===== config.mk =====
export PLATFORM = asap7
export DESIGN_NAME = sram_1rw1r_ctrl
export DESIGN_NICKNAME = d
export VERILOG_FILES = /design/src/rtl/sram_1rw1r_ctrl.sv
export SDC_FILE = /design/constraint.sdc
export NUM_CORES = 1
export LEC_CHECK = 0
export CORE_AREA = 0.8 0.8 13.6 16.3
export CORNER = BC
export DETAILED_ROUTE_END_ITERATION = 10
export DIE_AREA = 0 0 14.4 17.1
export DONT_BUFFER_PORTS = 1
export PLACE_DENSITY = 0.87
export SETUP_SLACK_MARGIN = 10.0
export SKIP_LAST_GASP = 1
export SYNTH_ARGS = -nofsm -noshare
export SYNTH_HDL_FRONTEND = slang
export SYNTH_HIERARCHICAL = 1
export SYNTH_MINIMUM_KEEP_SIZE = 0
export SYNTH_SLANG_ARGS = --single-unit

===== constraint.sdc =====
# times in ps, capacitances in fF
create_clock -name clk_i -period 140 [get_ports clk_i]
set_input_delay 14 -clock clk_i [delete_from_list [all_inputs] [get_ports clk_i]]
set_output_delay 14 -clock clk_i [all_outputs]
set_load 5 [all_outputs]

===== src/rtl/sram_1rw1r_ctrl.sv =====
// Initiator-side controller for a 32x256 1RW+1R SRAM macro: valid/ready request
// channels in, active-low macro controls out, credit-limited 2-entry read-response FIFOs.

module sram_1rw1r_fifo_chk (
  input logic i_clk,
  input logic i_rst_n,
  input logic i_push,
  input logic i_pop,
  input logic i_full
);
  // Credit accounting guarantees a full FIFO is never pushed without a pop.
  a_no_overflow: assert property (@(posedge i_clk) disable iff (!i_rst_n)
    !(i_push && !i_pop && i_full));
endmodule

module sram_1rw1r_rsp_port #(
  parameter int DATA_W = 32
) (
  input  logic              clk_i,
  input  logic              rst_ni,
  input  logic              i_rd_fire,
  input  logic [DATA_W-1:0] i_dout,
  input  logic              i_rsp_ready,
  output logic              o_rsp_valid,
  output logic [DATA_W-1:0] o_rsp_rdata,
  output logic              o_rd_ready
);
  logic              r_inflight;
  logic [DATA_W-1:0] r_mem [2];
  logic              r_wptr;
  logic              r_rptr;
  logic [1:0]        r_count;
  logic              w_push;
  logic              w_pop;
  logic [1:0]        w_occ;

  assign w_push      = r_inflight;
  assign o_rsp_valid = (r_count != 2'd0);
  assign o_rsp_rdata = r_mem[r_rptr];
  assign w_pop       = o_rsp_valid & i_rsp_ready;
  assign w_occ       = {1'b0, r_inflight} + r_count;
  // A pop in this cycle frees a slot for the read being accepted alongside it.
  assign o_rd_ready  = (w_occ < 2'd2) | w_pop;

  // Read-in-flight flag, FIFO storage, pointers and occupancy.
  always_ff @(posedge clk_i or negedge rst_ni) begin
    if (!rst_ni) begin
      r_inflight <= 1'b0;
      r_mem[0]   <= {DATA_W{1'b0}};
      r_mem[1]   <= {DATA_W{1'b0}};
      r_wptr     <= 1'b0;
      r_rptr     <= 1'b0;
      r_count    <= 2'd0;
    end else begin
      r_inflight <= i_rd_fire;
      if (w_push) begin
        r_mem[r_wptr] <= i_dout;
        r_wptr        <= ~r_wptr;
      end
      if (w_pop) begin
        r_rptr <= ~r_rptr;
      end
      r_count <= r_count + {1'b0, w_push} - {1'b0, w_pop};
    end
  end

  sram_1rw1r_fifo_chk u_chk (
    .i_clk   (clk_i),
    .i_rst_n (rst_ni),
    .i_push  (w_push),
    .i_pop   (w_pop),
    .i_full  (r_count == 2'd2)
  );
endmodule

module sram_1rw1r_ctrl #(
  parameter int ADDR_W = 8,
  parameter int DATA_W = 32
) (
  input  logic              clk_i,
  input  logic              rst_ni,
  input  logic              a_req_valid_i,
  output logic              a_req_ready_o,
  input  logic              a_req_we_i,
  input  logic [3:0]        a_req_wmask_i,
  input  logic [ADDR_W-1:0] a_req_addr_i,
  input  logic [DATA_W-1:0] a_req_wdata_i,
  output logic              a_rsp_valid_o,
  input  logic              a_rsp_ready_i,
  output logic [DATA_W-1:0] a_rsp_rdata_o,
  input  logic              b_req_valid_i,
  output logic              b_req_ready_o,
  input  logic [ADDR_W-1:0] b_req_addr_i,
  output logic              b_rsp_valid_o,
  input  logic              b_rsp_ready_i,
  output logic [DATA_W-1:0] b_rsp_rdata_o,
  output logic              sram_csb0_o,
  output logic              sram_web0_o,
  output logic [3:0]        sram_wmask0_o,
  output logic [ADDR_W-1:0] sram_addr0_o,
  output logic [DATA_W-1:0] sram_din0_o,
  input  logic [DATA_W-1:0] sram_dout0_i,
  output logic              sram_csb1_o,
  output logic [ADDR_W-1:0] sram_addr1_o,
  input  logic [DATA_W-1:0] sram_dout1_i
);
  logic w_a_rd_ready;
  logic w_b_rd_ready;
  logic w_collision;
  logic w_a_fire;
  logic w_b_fire;

  // B reading the word A writes this cycle would see undefined data; hold B off one cycle.
  assign w_collision   = a_req_valid_i & a_req_we_i & b_req_valid_i &
                         (a_req_addr_i == b_req_addr_i);
  assign a_req_ready_o = a_req_we_i | w_a_rd_ready;
  assign b_req_ready_o = w_b_rd_ready & ~w_collision;

  // Gating with rst_ni keeps both chip selects inactive while reset is held.
  assign w_a_fire = a_req_valid_i & a_req_ready_o & rst_ni;
  assign w_b_fire = b_req_valid_i & b_req_ready_o & rst_ni;

  assign sram_csb0_o   = ~w_a_fire;
  assign sram_web0_o   = ~(w_a_fire & a_req_we_i);
  assign sram_wmask0_o = a_req_wmask_i;
  assign sram_addr0_o  = a_req_addr_i;
  assign sram_din0_o   = a_req_wdata_i;
  assign sram_csb1_o   = ~w_b_fire;
  assign sram_addr1_o  = b_req_addr_i;

  sram_1rw1r_rsp_port #(.DATA_W(DATA_W)) u_port_a (
    .clk_i       (clk_i),
    .rst_ni      (rst_ni),
    .i_rd_fire   (w_a_fire & ~a_req_we_i),
    .i_dout      (sram_dout0_i),
    .i_rsp_ready (a_rsp_ready_i),
    .o_rsp_valid (a_rsp_valid_o),
    .o_rsp_rdata (a_rsp_rdata_o),
    .o_rd_ready  (w_a_rd_ready)
  );

  sram_1rw1r_rsp_port #(.DATA_W(DATA_W)) u_port_b (
    .clk_i       (clk_i),
    .rst_ni      (rst_ni),
    .i_rd_fire   (w_b_fire),
    .i_dout      (sram_dout1_i),
    .i_rsp_ready (b_rsp_ready_i),
    .o_rsp_valid (b_rsp_valid_o),
    .o_rsp_rdata (b_rsp_rdata_o),
    .o_rd_ready  (w_b_rd_ready)
  );
endmodule


==> summary.md, run 1 <==
| Metric | Value |
|---|---|
| Crit path from | `u_port_a/r_count[0]` |
| Total gr overflow | `0` |
| Post-route clock skew | `3.28 ps` |
| Dominant cell type by area after synthesis | `DFFASRHQNx1` |
| Final min period | `212 ps` |
| Layout area overhead | `44.8%` |
| Largest net degree at the start of global routing | `104` |
| Clock Latency Late Sink | `62 ps` |
| Synth warnings | `34` |
| DP Wirelength | `1450 µm` |
| PortBufs | `0` |
| Synth top area share | `47.9%` |
| Peak Freq | `4710 MHz` |
| Finished Core Util | `80.6%` |
| Initial Utilization | `55.7%` |
| Residual DRC | `0` |
| Final ANT Viol Nets | `0` |
| Num ports | `approximately 250` |
| Synth Cell Area | `~110 µm²` |
| CTS Buf Count | `17` |
| Syn_area_per_cell | `0.134 µm²` |
| Ys async rst share | `100%` |
| Worst R2R Start | `u_port_a/r_inflight` |
| Die area | `246 µm²` |
| Hold Crit Start | `a_rsp_ready_i` |
| Row cnt | `between 50 and 60` |
| Worst VDD drop | `roughly 0.019 V` |
| Required time worst endpoint | `126 ps` |
| Reg2reg end | `u_port_a/r_mem[12]` |
| Slew Limit Headroom | `33.0%` |
| Critical Path Fanout Max | `3` |
| Crit path DAT | `198 ps` |
| Ratio of cells with drive above 1 in the final layout | `53.1%` |
| Worst setup endpoint | `sram_csb0_o` |
| CP max stage cell | `DFFASRHQNx1` |
| Yosys reg bits | `138` |
| Worst hold path type | `in2reg` |
| First-pass GRT wire length | `5030 µm` |
| Setup WS post-layout | `-72.1 ps` |
| Depth of the CTS H-tree | `4` |
| P per Cell Area | `around 63000 mW/mm²` |
| Gate Count Post-Synth | `817` |
| Pleak | `0.0927 µW` |
| Avg WL per Cell | `2.73 µm` |
| Clk sinks | `138` |
| Distinct cell type count after synthesis | `27` |
| GP Congestion | `~0.57` |
| Slowest stage delay, CP | `48 ps` |
| CTS tree | `built` |
| Vias/cell | `7.37` |
| Die height | `17.1 µm` |
| Post-synth top flop | `DFFASRHQNx1` |
| Worst-margin pin slew | `about 210 ps` |
| Unrepaired setup endpoints after global routing | `true` |
| Final setup viols | `205` |
| Area contributors post-synth | `DFFASRHQNx1 (48%), OA21x2 (6.7%), NAND2x1 (5.6%), AO21x1 (5.4%), AND3x1 (5.4%)` |
| Final Hold Fails | `4` |
| Ant diodes | `0` |
| Period utilisation layout | `152%` |
| Sequential-to-total area share from yosys stat | `47.9%` |
| Most instantiated cells after synthesis | `DFFASRHQNx1 (138), INVx1 (133), OA21x2 (72)` |
| Top-count cell post-synth | `DFFASRHQNx1` |
| Final WL | `3690 µm` |
| Die Width | `~14 µm` |
| Max_cap viols | `0` |
| CP most frequent cell | `OR3x1` |
| First DRT Iteration DRCs | `236` |
| R2R Setup Slk | `-30 ps` |
| Setup crit start kind | `flip-flop` |
| Failing checks | `negative hold slack, negative setup slack` |
| Slew Viols, Final | `0` |
| Core area | `196 µm²` |
| Worst setup path category | `reg2out` |
| CP endpoint kind | `primary output` |
| Post-Place Worst Slack | `-6.53 ps` |
| Number of global-route vias before repair | `~9100` |
| Outcome | `finished with violations` |
| Reg2Reg Depth | `6` |
| CTS Root Cell | `BUFx4` |
| Clock Pin Slew Worst Setup and Hold Paths | `approximately 13 ps` |
| Final hold slack | `-32.5 ps` |
| Via count | `approximately 10000` |
| Clock Tree Buf Depth | `2` |
| Nets@finish | `roughly 1300` |
| Pre-Repair DR Iteration Count | `5` |
| GRT Util Overall | `between 15 and 20%` |
| CP cell instances | `OR3x1, INVx1, OR3x1, OR2x2, AND3x1, INVx2` |
[cell usage in the layout (no fill, tap or decap), drive strengths merged]
master     count
AND2          64
NAND3          1
AO21         124
BUF          370
AND4           3
OA211          2
INV          140
OR3           10
OR2            9
DFFASRHQN    138
AND3          68
NOR2           2
XNOR2         12
TIEHI        138
NAND2         73
XOR2           2
CKINVDC        9
OA21          72
AOI21          2
[power breakdown]
| part | internal [µW] | switching (µW) | total [µW] |
|---|---|---|---|
| Combinational | 2430 | 2990 | 5420 |
| Clock | 818 | 792 | 1610 |
| Sequential | 2430 | 540 | 2970 |
| Total | 5680 | 4320 | 10000 |
[repair_timing]
item                                    in CTS  in global routing
endpoints found under the setup margin     205                207
pin swaps                                  163                 36
hold endpoints to repair                   274                 61
hold buffers                               219                 41
gates cloned                                27                  1
setup buffers                               21                  8
[how the worst min path moves through the flow]
stage	end	slack [ps]	cells after the start
finish	u_port_a/r_count[1]	-33	2
global route	u_port_a/r_count[1]	-36	2
CTS	u_port_a/r_inflight	-37	2
detailed placement	u_port_b/r_mem[9]	2	0
global placement	u_port_b/r_mem[7]	2	0
floorplan	u_port_a/r_count[0]	-3	0
[layer usage]
metal / routed length (µm) / GRT usage (%)
M3: 2030 / 37.8
M6: 4 / 0.256
M2: 921 / 31.2
M7: 7 / 0.181
M4: 523 / 4.73
M5: 204 / 5.52
[cell type report]
type                    instances  area, µm²
inverters                     135       6.09
repair buffers                352       33.5
tie cells                     138       6.04
fillers                       585       38.0
multi-input cells             444       49.7
clock inverters                14       3.53
flip-flops and latches        138       52.3
well taps                     114       3.32
clock buffers                  18       3.60
[flip-flops by register name, indices dropped and copies added (netlist names), 2 cells and up]
| register | flops |
|---|---|
| u_port_a/r_mem | 64 |
| u_port_b/r_mem | 64 |
| u_port_a/r_count | 2 |
| u_port_b/r_count | 2 |
[metrics by stage]
step                      std cells  total power, µW  instance area (µm²)  TNS [ps]
after detailed placement       1010             6840                  116      -505
after global placement         1010             6790                  116      -379
final                          1353            10000                  158     -6955
after CTS                      1309             9500                  153     -6241
after global routing           1353            10200                  158     -7736
after floorplan                 953             6620                  117     -52.5
[critical path: cells and delay by family, from the launching register on]
family | cells | cell delay, ps
buffers and inverters | 2 | 18
and+or+nand+nor | 4 | 71
DFF | 1 | 48
[cells by family (layout without fill, tap and decap cells)]
kind of cell	count (synthesis)	in the layout	share of synthesized area [%]
compound gates	200	200	17.8
xor+xnor	14	14	2.12
buf+inv	237	519	13.3
flops	138	138	47.9
other cells	2	138	0.0801
simple gates	226	230	18.7
Power figures use the tool's default switching activity.
==> inputs of run 2 (changes only) <==
--- a/config.mk
+++ b/config.mk
@@ -5,10 +5,11 @@
 export SDC_FILE = /design/constraint.sdc
 export NUM_CORES = 1
 export LEC_CHECK = 0
-export CORE_AREA = 0.8 0.8 13.6 16.3
+export ABC_AREA = 1
+export CORE_AREA = 0.8 0.8 13.4 16.1
 export CORNER = BC
 export DETAILED_ROUTE_END_ITERATION = 10
-export DIE_AREA = 0 0 14.4 17.1
+export DIE_AREA = 0 0 14.2 16.9
 export DONT_BUFFER_PORTS = 1
 export PLACE_DENSITY = 0.87
 export SETUP_SLACK_MARGIN = 10.0
==> summary.md, run 2 <==
| Metric | Value |
|---|---|
| Worst path bufs/invs | `0` |
| Top-count cell post-synth | `AO21x1` |
| Post-route cell area | `around 160 µm²` |
| Gate Count Post-Synth | `between 700 and 800` |
| Ys async rst share | `100%` |
| P per Cell Area | `67400 mW/mm²` |
| Nets@finish | `roughly 1300` |
| Worst VDD drop | `0.0212 V` |
| Final hold slack | `-56.1 ps` |
| Worst-margin pin slew | `~260 ps` |
| Sequential cell fraction of total power | `a little under a third` |
| Reg2reg end | `u_port_a/r_mem[42]` |
| Peak Freq | `roughly 4600 MHz` |
| Required time worst endpoint | `126 ps` |
| Die area | `240 µm²` |
| First-pass GRT wire length | `4790 µm` |
| Residual DRC | `0` |
| PortBufs | `0` |
| Commonest non-fill, non-tap cell in the layout | `BUFx2` |
| Final Hold Fails | `140` |
| Area occupied by registers | `between 50 and 60 µm²` |
| Clock network fraction of design power | `15.0%` |
| Initial Utilization | `between 50% and 60%` |
| R2R Setup Slk | `-41 ps` |
| Synth top area share | `49.6%` |
| Ratio of cells with drive above 1 in the final layout | `53.3%` |
| Yosys reg bits | `138` |
| Final WL | `3800 µm` |
| Final min period | `216 ps` |
| CP endpoint kind | `primary output` |
| Synth Cell Area | `~110 µm²` |
| Crit. path cell count | `5` |
| Unrepaired setup endpoints after global routing | `true` |
| Largest net degree at the start of global routing | `141` |
| M4 WL | `540 µm` |
| Via count | `10075` |
| First DRT Iteration DRCs | `322` |
| Distinct cell type count after synthesis | `24` |
| Period utilisation layout | `154%` |
| Worst setup endpoint | `sram_csb0_o` |
| Crit path from | `u_port_a/r_count[0]` |
| Final ANT Viol Nets | `0` |
| Clock Latency Late Sink | `62 ps` |
| CP max stage cell | `DFFASRHQNx1` |
| Worst setup path category | `reg2out` |
| Outcome | `finished with violations` |
| Worst hold path type | `in2async` |
| Pleak | `0.0888 µW` |
| Reg2Reg Depth | `7` |
| Crit path DAT | `~200 ps` |
| Syn_area_per_cell | `0.138 µm²` |
| Multi-input combinational cell area | `roughly 50 µm²` |
| Clock Tree Buf Depth | `2` |
| Sequential-to-total area share from yosys stat | `49.6%` |
| Dominant cell type by area after synthesis | `DFFASRHQNx1` |
| Clock Pin Slew Worst Setup and Hold Paths | `13 ps` |
| Die Width | `14.2 µm` |
| Combinational Power Share | `53.8%` |
| CP cell instances | `NOR2x2, XOR2x2, NAND2x1, OR2x2, NAND3x2` |
| CTS Buf Count | `17` |
| Avg WL per Cell | `2.81 µm` |
| Core area | `190 µm²` |
| Clk sinks | `138` |
| Setup TNS | `-7969 ps` |
| Slew Viols, Final | `0` |
| Die height | `16.9 µm` |
| Biggest regs | `u_port_a/r_mem: 64 flops, u_port_b/r_mem: 64 flops` |
| Depth of the CTS H-tree | `4` |
| Ant diodes | `0` |
| GRT Util Overall | `~16%` |
| M2 WL | `917 µm` |
| Area contributors post-synth | `DFFASRHQNx1 (50%), AO21x1 (16%), NOR2x1 (12%), BUFx2 (5.3%), AND3x1 (5.3%)` |
| Net Sw Power | `~4700 µW` |
| Final setup viols | `about 210` |
| CTS tree | `built` |
| P_int | `~6000 µW` |
| Num ports | `246` |
| Failing checks | `negative hold slack, negative setup slack` |
| Slowest stage delay, CP | `49 ps` |
| Number of global-route vias before repair | `8705` |
| Setup crit start kind | `flip-flop` |
| GP Congestion | `between 0.5 and 0.6` |
| Layout area overhead | `51.7%` |
| Critical Path Fanout Max | `2` |
| Row cnt | `56` |
| Max_cap viols | `0` |
| Fill cells | `between 500 and 600` |
| Top Family by Delay on Critical Path | `simple AND/OR/NAND/NOR gates` |
| Most frequent cells in the layout | `BUFx2 (300), DFFASRHQNx1 (138), TIEHIx1 (138)` |
| Pre-Repair DR Iteration Count | `4` |
| Worst R2R Start | `u_port_a/r_inflight` |
| Sw frac | `around 44%` |
| Slew Limit Headroom | `19.0%` |
| DP Wirelength | `1420 µm` |
| Vias/cell | `7.46` |
| Most instantiated cells after synthesis | `AO21x1 (192), NOR2x1 (140), DFFASRHQNx1 (138)` |
| Post-synth top flop | `DFFASRHQNx1` |
| PnR Total Power | `roughly 11000 µW` |
| Post-route clock skew | `3.39 ps` |
| Placed cell areas | `114 µm²` |
| Setup WS post-layout | `-75.9 ps` |
| CTS Root Cell | `BUFx4` |
| M3 routed WL | `2040 µm` |
| Synth warnings | `34` |
| Total gr overflow | `0` |
## run 2: cell types whose count changed after synthesis, moves of 6 or more
cell     delta
OA21x2     -72
INVx1      -60
NAND2x1    -56
AO21x2     -56
AND2x2     -61
OR3x1      -10
AO21x1    +124
XOR2x1      +6
BUFx2      +11
BUFx3      -12
NOR2x1    +140
XOR2x2      +8
## run 2: power groups by stage
stage | registers (µW) | logic [µW] | clock network [µW]
after detailed placement | 3060 | 4110 | 0
after CTS | 3210 | 5270 | 1570
final | 3370 | 5790 | 1610
after global routing | 3390 | 5900 | 1650
after floorplan | 3010 | 3770 | 0
after global placement | 3040 | 4060 | 0
## run 2: stage by stage
stage	cells	util, %	setup slack [ps]
final	1351	84.1	-75.9
after global placement	967	59.9	-12.9
after detailed placement	967	59.9	-15.1
after floorplan	898	-	-24.9
after CTS	1262	79.1	-72.8
after global routing	1351	84.1	-82.2
## run 2: worst reg2reg max path: stages (launching register included)
cell         delay [ps]
DFFASRHQNx1          50
BUFx3                21
BUFx6f               16
INVx6                12
BUFx6f               17
BUFx6f               15
AND3x1               22
AO21x1               14
## run 2: metal layers
| metal | global-route usage [%] | up-vias | part of all wire [%] |
|---|---|---|---|
| M7 | 0 | - | 0.21 |
| M1 | - | 3162 | - |
| M6 | 0.163 | 6 | 0.13 |
| M2 | 31.3 | 5127 | 24 |
| M4 | 4.91 | 372 | 14 |
| M3 | 37.5 | 1392 | 54 |
| M5 | 6.09 | 16 | 7.4 |
## run 2: what timing repair did
| item | 4_1_cts | 5_1_grt |
|---|---|---|
| pin swaps | 58 | 65 |
| setup endpoints to repair | 206 | 208 |
| hold buffers | 211 | 89 |
| hold endpoints to repair | 274 | 244 |
| cloned | 30 | 0 |
| setup buffers | 23 | 13 |
## run 2: worst min path at each step
| stage | cells past startpoint | slack [ps] | from | endpoint |
|---|---|---|---|---|
| 2_1_floorplan | 0 | -3 | rst_ni | u_port_a/r_count[0] |
| 3_3_place_gp | 0 | 5 | rst_ni | u_port_b/r_mem[10] |
| 3_5_place_dp | 0 | 5 | rst_ni | u_port_b/r_mem[53] |
| 4_1_cts | 2 | -36 | a_req_valid_i | u_port_a/r_inflight |
| 5_1_grt | 1 | -47 | rst_ni | u_port_b/r_mem[48] |
| 6_report | 1 | -56 | rst_ni | u_port_b/r_mem[48] |
## run 2: cell type report
cell class              instances  area share [%]
flip-flops and latches        138            32.7
multi-input cells             446            31.2
repair buffers                409            24.1
tie cells                     138            3.77
clock buffers                  19            2.40
inverters                      76            2.21
well taps                     112            2.04
clock inverters                13            1.55
## run 2: kinds of logic after synthesis
| group | count (synthesis) | synth area share [%] |
|---|---|---|
| flip-flops | 138 | 49.6 |
| AND/OR/NAND/NOR | 228 | 19.5 |
| XOR/XNOR | 23 | 3.58 |
| AO/OA/AOI/OAI | 194 | 16.1 |
| buffers and inverters | 177 | 11.1 |
| other | 2 | 0.0829 |
==> inputs of run 3 (changes only) <==
--- a/config.mk
+++ b/config.mk
@@ -6,10 +6,10 @@
 export NUM_CORES = 1
 export LEC_CHECK = 0
 export ABC_AREA = 1
-export CORE_AREA = 0.8 0.8 13.4 16.1
+export CORE_AREA = 1 1 13.3 16.6
 export CORNER = BC
 export DETAILED_ROUTE_END_ITERATION = 10
-export DIE_AREA = 0 0 14.2 16.9
+export DIE_AREA = 0 0 14.3 17.6
 export DONT_BUFFER_PORTS = 1
 export PLACE_DENSITY = 0.87
 export SETUP_SLACK_MARGIN = 10.0
==> summary.md, run 3 (synthesis results as in run 2) <==
| Metric | Value |
|---|---|
| GRT Util Overall | `approximately 15%` |
| Post-Layout Cell Count | `1357` |
| Largest net degree at the start of global routing | `139` |
| M2 WL | `905 µm` |
| Vias/cell | `7.32` |
| Worst-margin pin slew | `456 ps` |
| Setup WS post-layout | `-78.5 ps` |
| Final hold slack | `0.258 ps` |
| CTS Root Cell | `BUFx4` |
| Worst setup path category | `reg2out` |
| Slew Viols, Final | `107` |
| CTS tree | `built` |
| M3 routed WL | `2090 µm` |
| Final Hold Fails | `0` |
| Biggest regs | `u_port_a/r_mem: 64 flops, u_port_b/r_mem: 64 flops` |
| Total gr overflow | `0` |
| Outcome | `finished with violations` |
| Avg WL per Cell | `2.82 µm` |
| Post-Place Worst Slack | `-19.7 ps` |
| CP endpoint kind | `primary output` |
| Depth of the CTS H-tree | `4` |
| Final ANT Viol Nets | `0` |
| Worst VDD drop | `0.0203 V` |
| Most frequent cells in the layout | `BUFx2 (313), DFFASRHQNx1 (138), TIEHIx1 (138)` |
| Ant diodes | `0` |
| Max_cap viols | `0` |
| Initial Utilization | `between 50% and 60%` |
| Final WL | `3830 µm` |
| M4 WL | `534 µm` |
| Pre-Repair DR Iteration Count | `4` |
| Row cnt | `57` |
| Via count | `9929` |
| Ratio of cells with drive above 1 in the final layout | `between 50% and 60%` |
| PortBufs | `0` |
| Multi-input combinational cell area | `approximately 50 µm²` |
| Placed Cells | `approximately 960` |
| Core area | `189 µm²` |
| Slew Limit Headroom | `-42.6%` |
| Setup crit start kind | `flip-flop` |
| Unrepaired setup endpoints after global routing | `true` |
| Crit path DAT | `204 ps` |
| Final setup viols | `228` |
| Die Width | `14.3 µm` |
| First DRT Iteration DRCs | `272` |
| Fill cells | `between 500 and 600` |
| GP Congestion | `0.578` |
| Clk sinks | `138` |
| Final min period | `~220 ps` |
| Post-route cell area | `159 µm²` |
| Required time worst endpoint | `126 ps` |
| Number of global-route vias before repair | `8207` |
| Commonest non-fill, non-tap cell in the layout | `BUFx2` |
| Pleak | `0.0862 µW` |
| P per Cell Area | `67700 mW/mm²` |
| Post-route clock skew | `a little under 7 ps` |
| Clock Tree Buf Depth | `2` |
| Die area | `252 µm²` |
| Num ports | `246` |
| Die height | `17.6 µm` |
| Placed cell areas | `113 µm²` |
| Nets@finish | `1353` |
| First-pass GRT wire length | `4610 µm` |
| DP Wirelength | `1390 µm` |
| Setup TNS | `-8804 ps` |
| Critical Path Fanout Max | `2` |
| Area occupied by registers | `about 52 µm²` |
| CTS Buf Count | `17` |
| Clock Latency Late Sink | `roughly 65 ps` |
| Failing checks | `max-slew violations, negative setup slack` |
| Worst hold path type | `in2reg` |
| Peak Freq | `between 4000 and 5000 MHz` |
| Layout area overhead | `50.7%` |
| Clock Pin Slew Worst Setup and Hold Paths | `around 15 ps` |
| Period utilisation layout | `156%` |
| Residual DRC | `0` |
## run 3: critical path, stage by stage, from the launching register on
cell and delay (ps):
DFFASRHQNx1 50, NOR2x2 12, XOR2x2 28, NAND2x1 7
OR2x2 22, BUFx3 19
## run 3: power breakdown
group | switching (µW) | internal (µW) | total [µW] | leakage (µW)
clock network | 763 | 808 | 1570 | 0.00466
logic | 3120 | 2680 | 5800 | 0.0658
registers | 838 | 2550 | 3390 | 0.0157
total | 4720 | 6040 | 10800 | 0.0862
## run 3: repair_timing
item | CTS | global route
endpoints found under the hold margin | 274 | 123
gates cloned | 29 | 3
setup buffers | 10 | 10
endpoints found under the setup margin | 204 | 207
hold buffers | 208 | 106
pin swaps | 48 | 56
## run 3: final cells by class
| cell class | instances | share of cell area, % |
|---|---|---|
| Sequential cell | 138 | 32.9 |
| Multi-Input combinational cell | 447 | 31.5 |
| Timing Repair Buffer | 412 | 23.6 |
| Tie cell | 138 | 3.80 |
| Clock buffer | 18 | 2.27 |
| Inverter | 76 | 2.25 |
| Tap cell | 114 | 2.09 |
| Clock inverter | 14 | 1.62 |
## run 3: path summary, 6_finish.rpt
path,from,endpoint,slack (ps),cells past startpoint
max,u_port_a/r_inflight,a_req_ready_o,-78,5
min reg2reg,u_port_a/r_mem[39],u_port_a/r_mem[39],47,2
max in group asynchronous,rst_ni,u_port_b/r_mem[44],-8,4
min,sram_dout1_i[2],u_port_b/r_mem[2],0.3,5
max reg2reg,u_port_b/r_inflight,u_port_b/r_mem[9],-38,6
min in group asynchronous,rst_ni,u_port_b/r_mem[18],5,4
## run 3: per-layer routing
layer	up-vias	part of all wire [%]	GRT usage, %
M6	0	0.078	0.147
M3	1305	55	34.6
M4	322	14	4.88
M5	18	7.7	5.12
M2	5115	24	27.4
M7	-	0	0
M1	3169	-	-
## run 3: metrics by stage
stage	power (µW)	utilization, %
floorplan	6770	-
global placement	7090	60.0
detailed placement	7130	60.0
CTS	9710	76.5
global route	10900	84.2
finish	10800	84.2
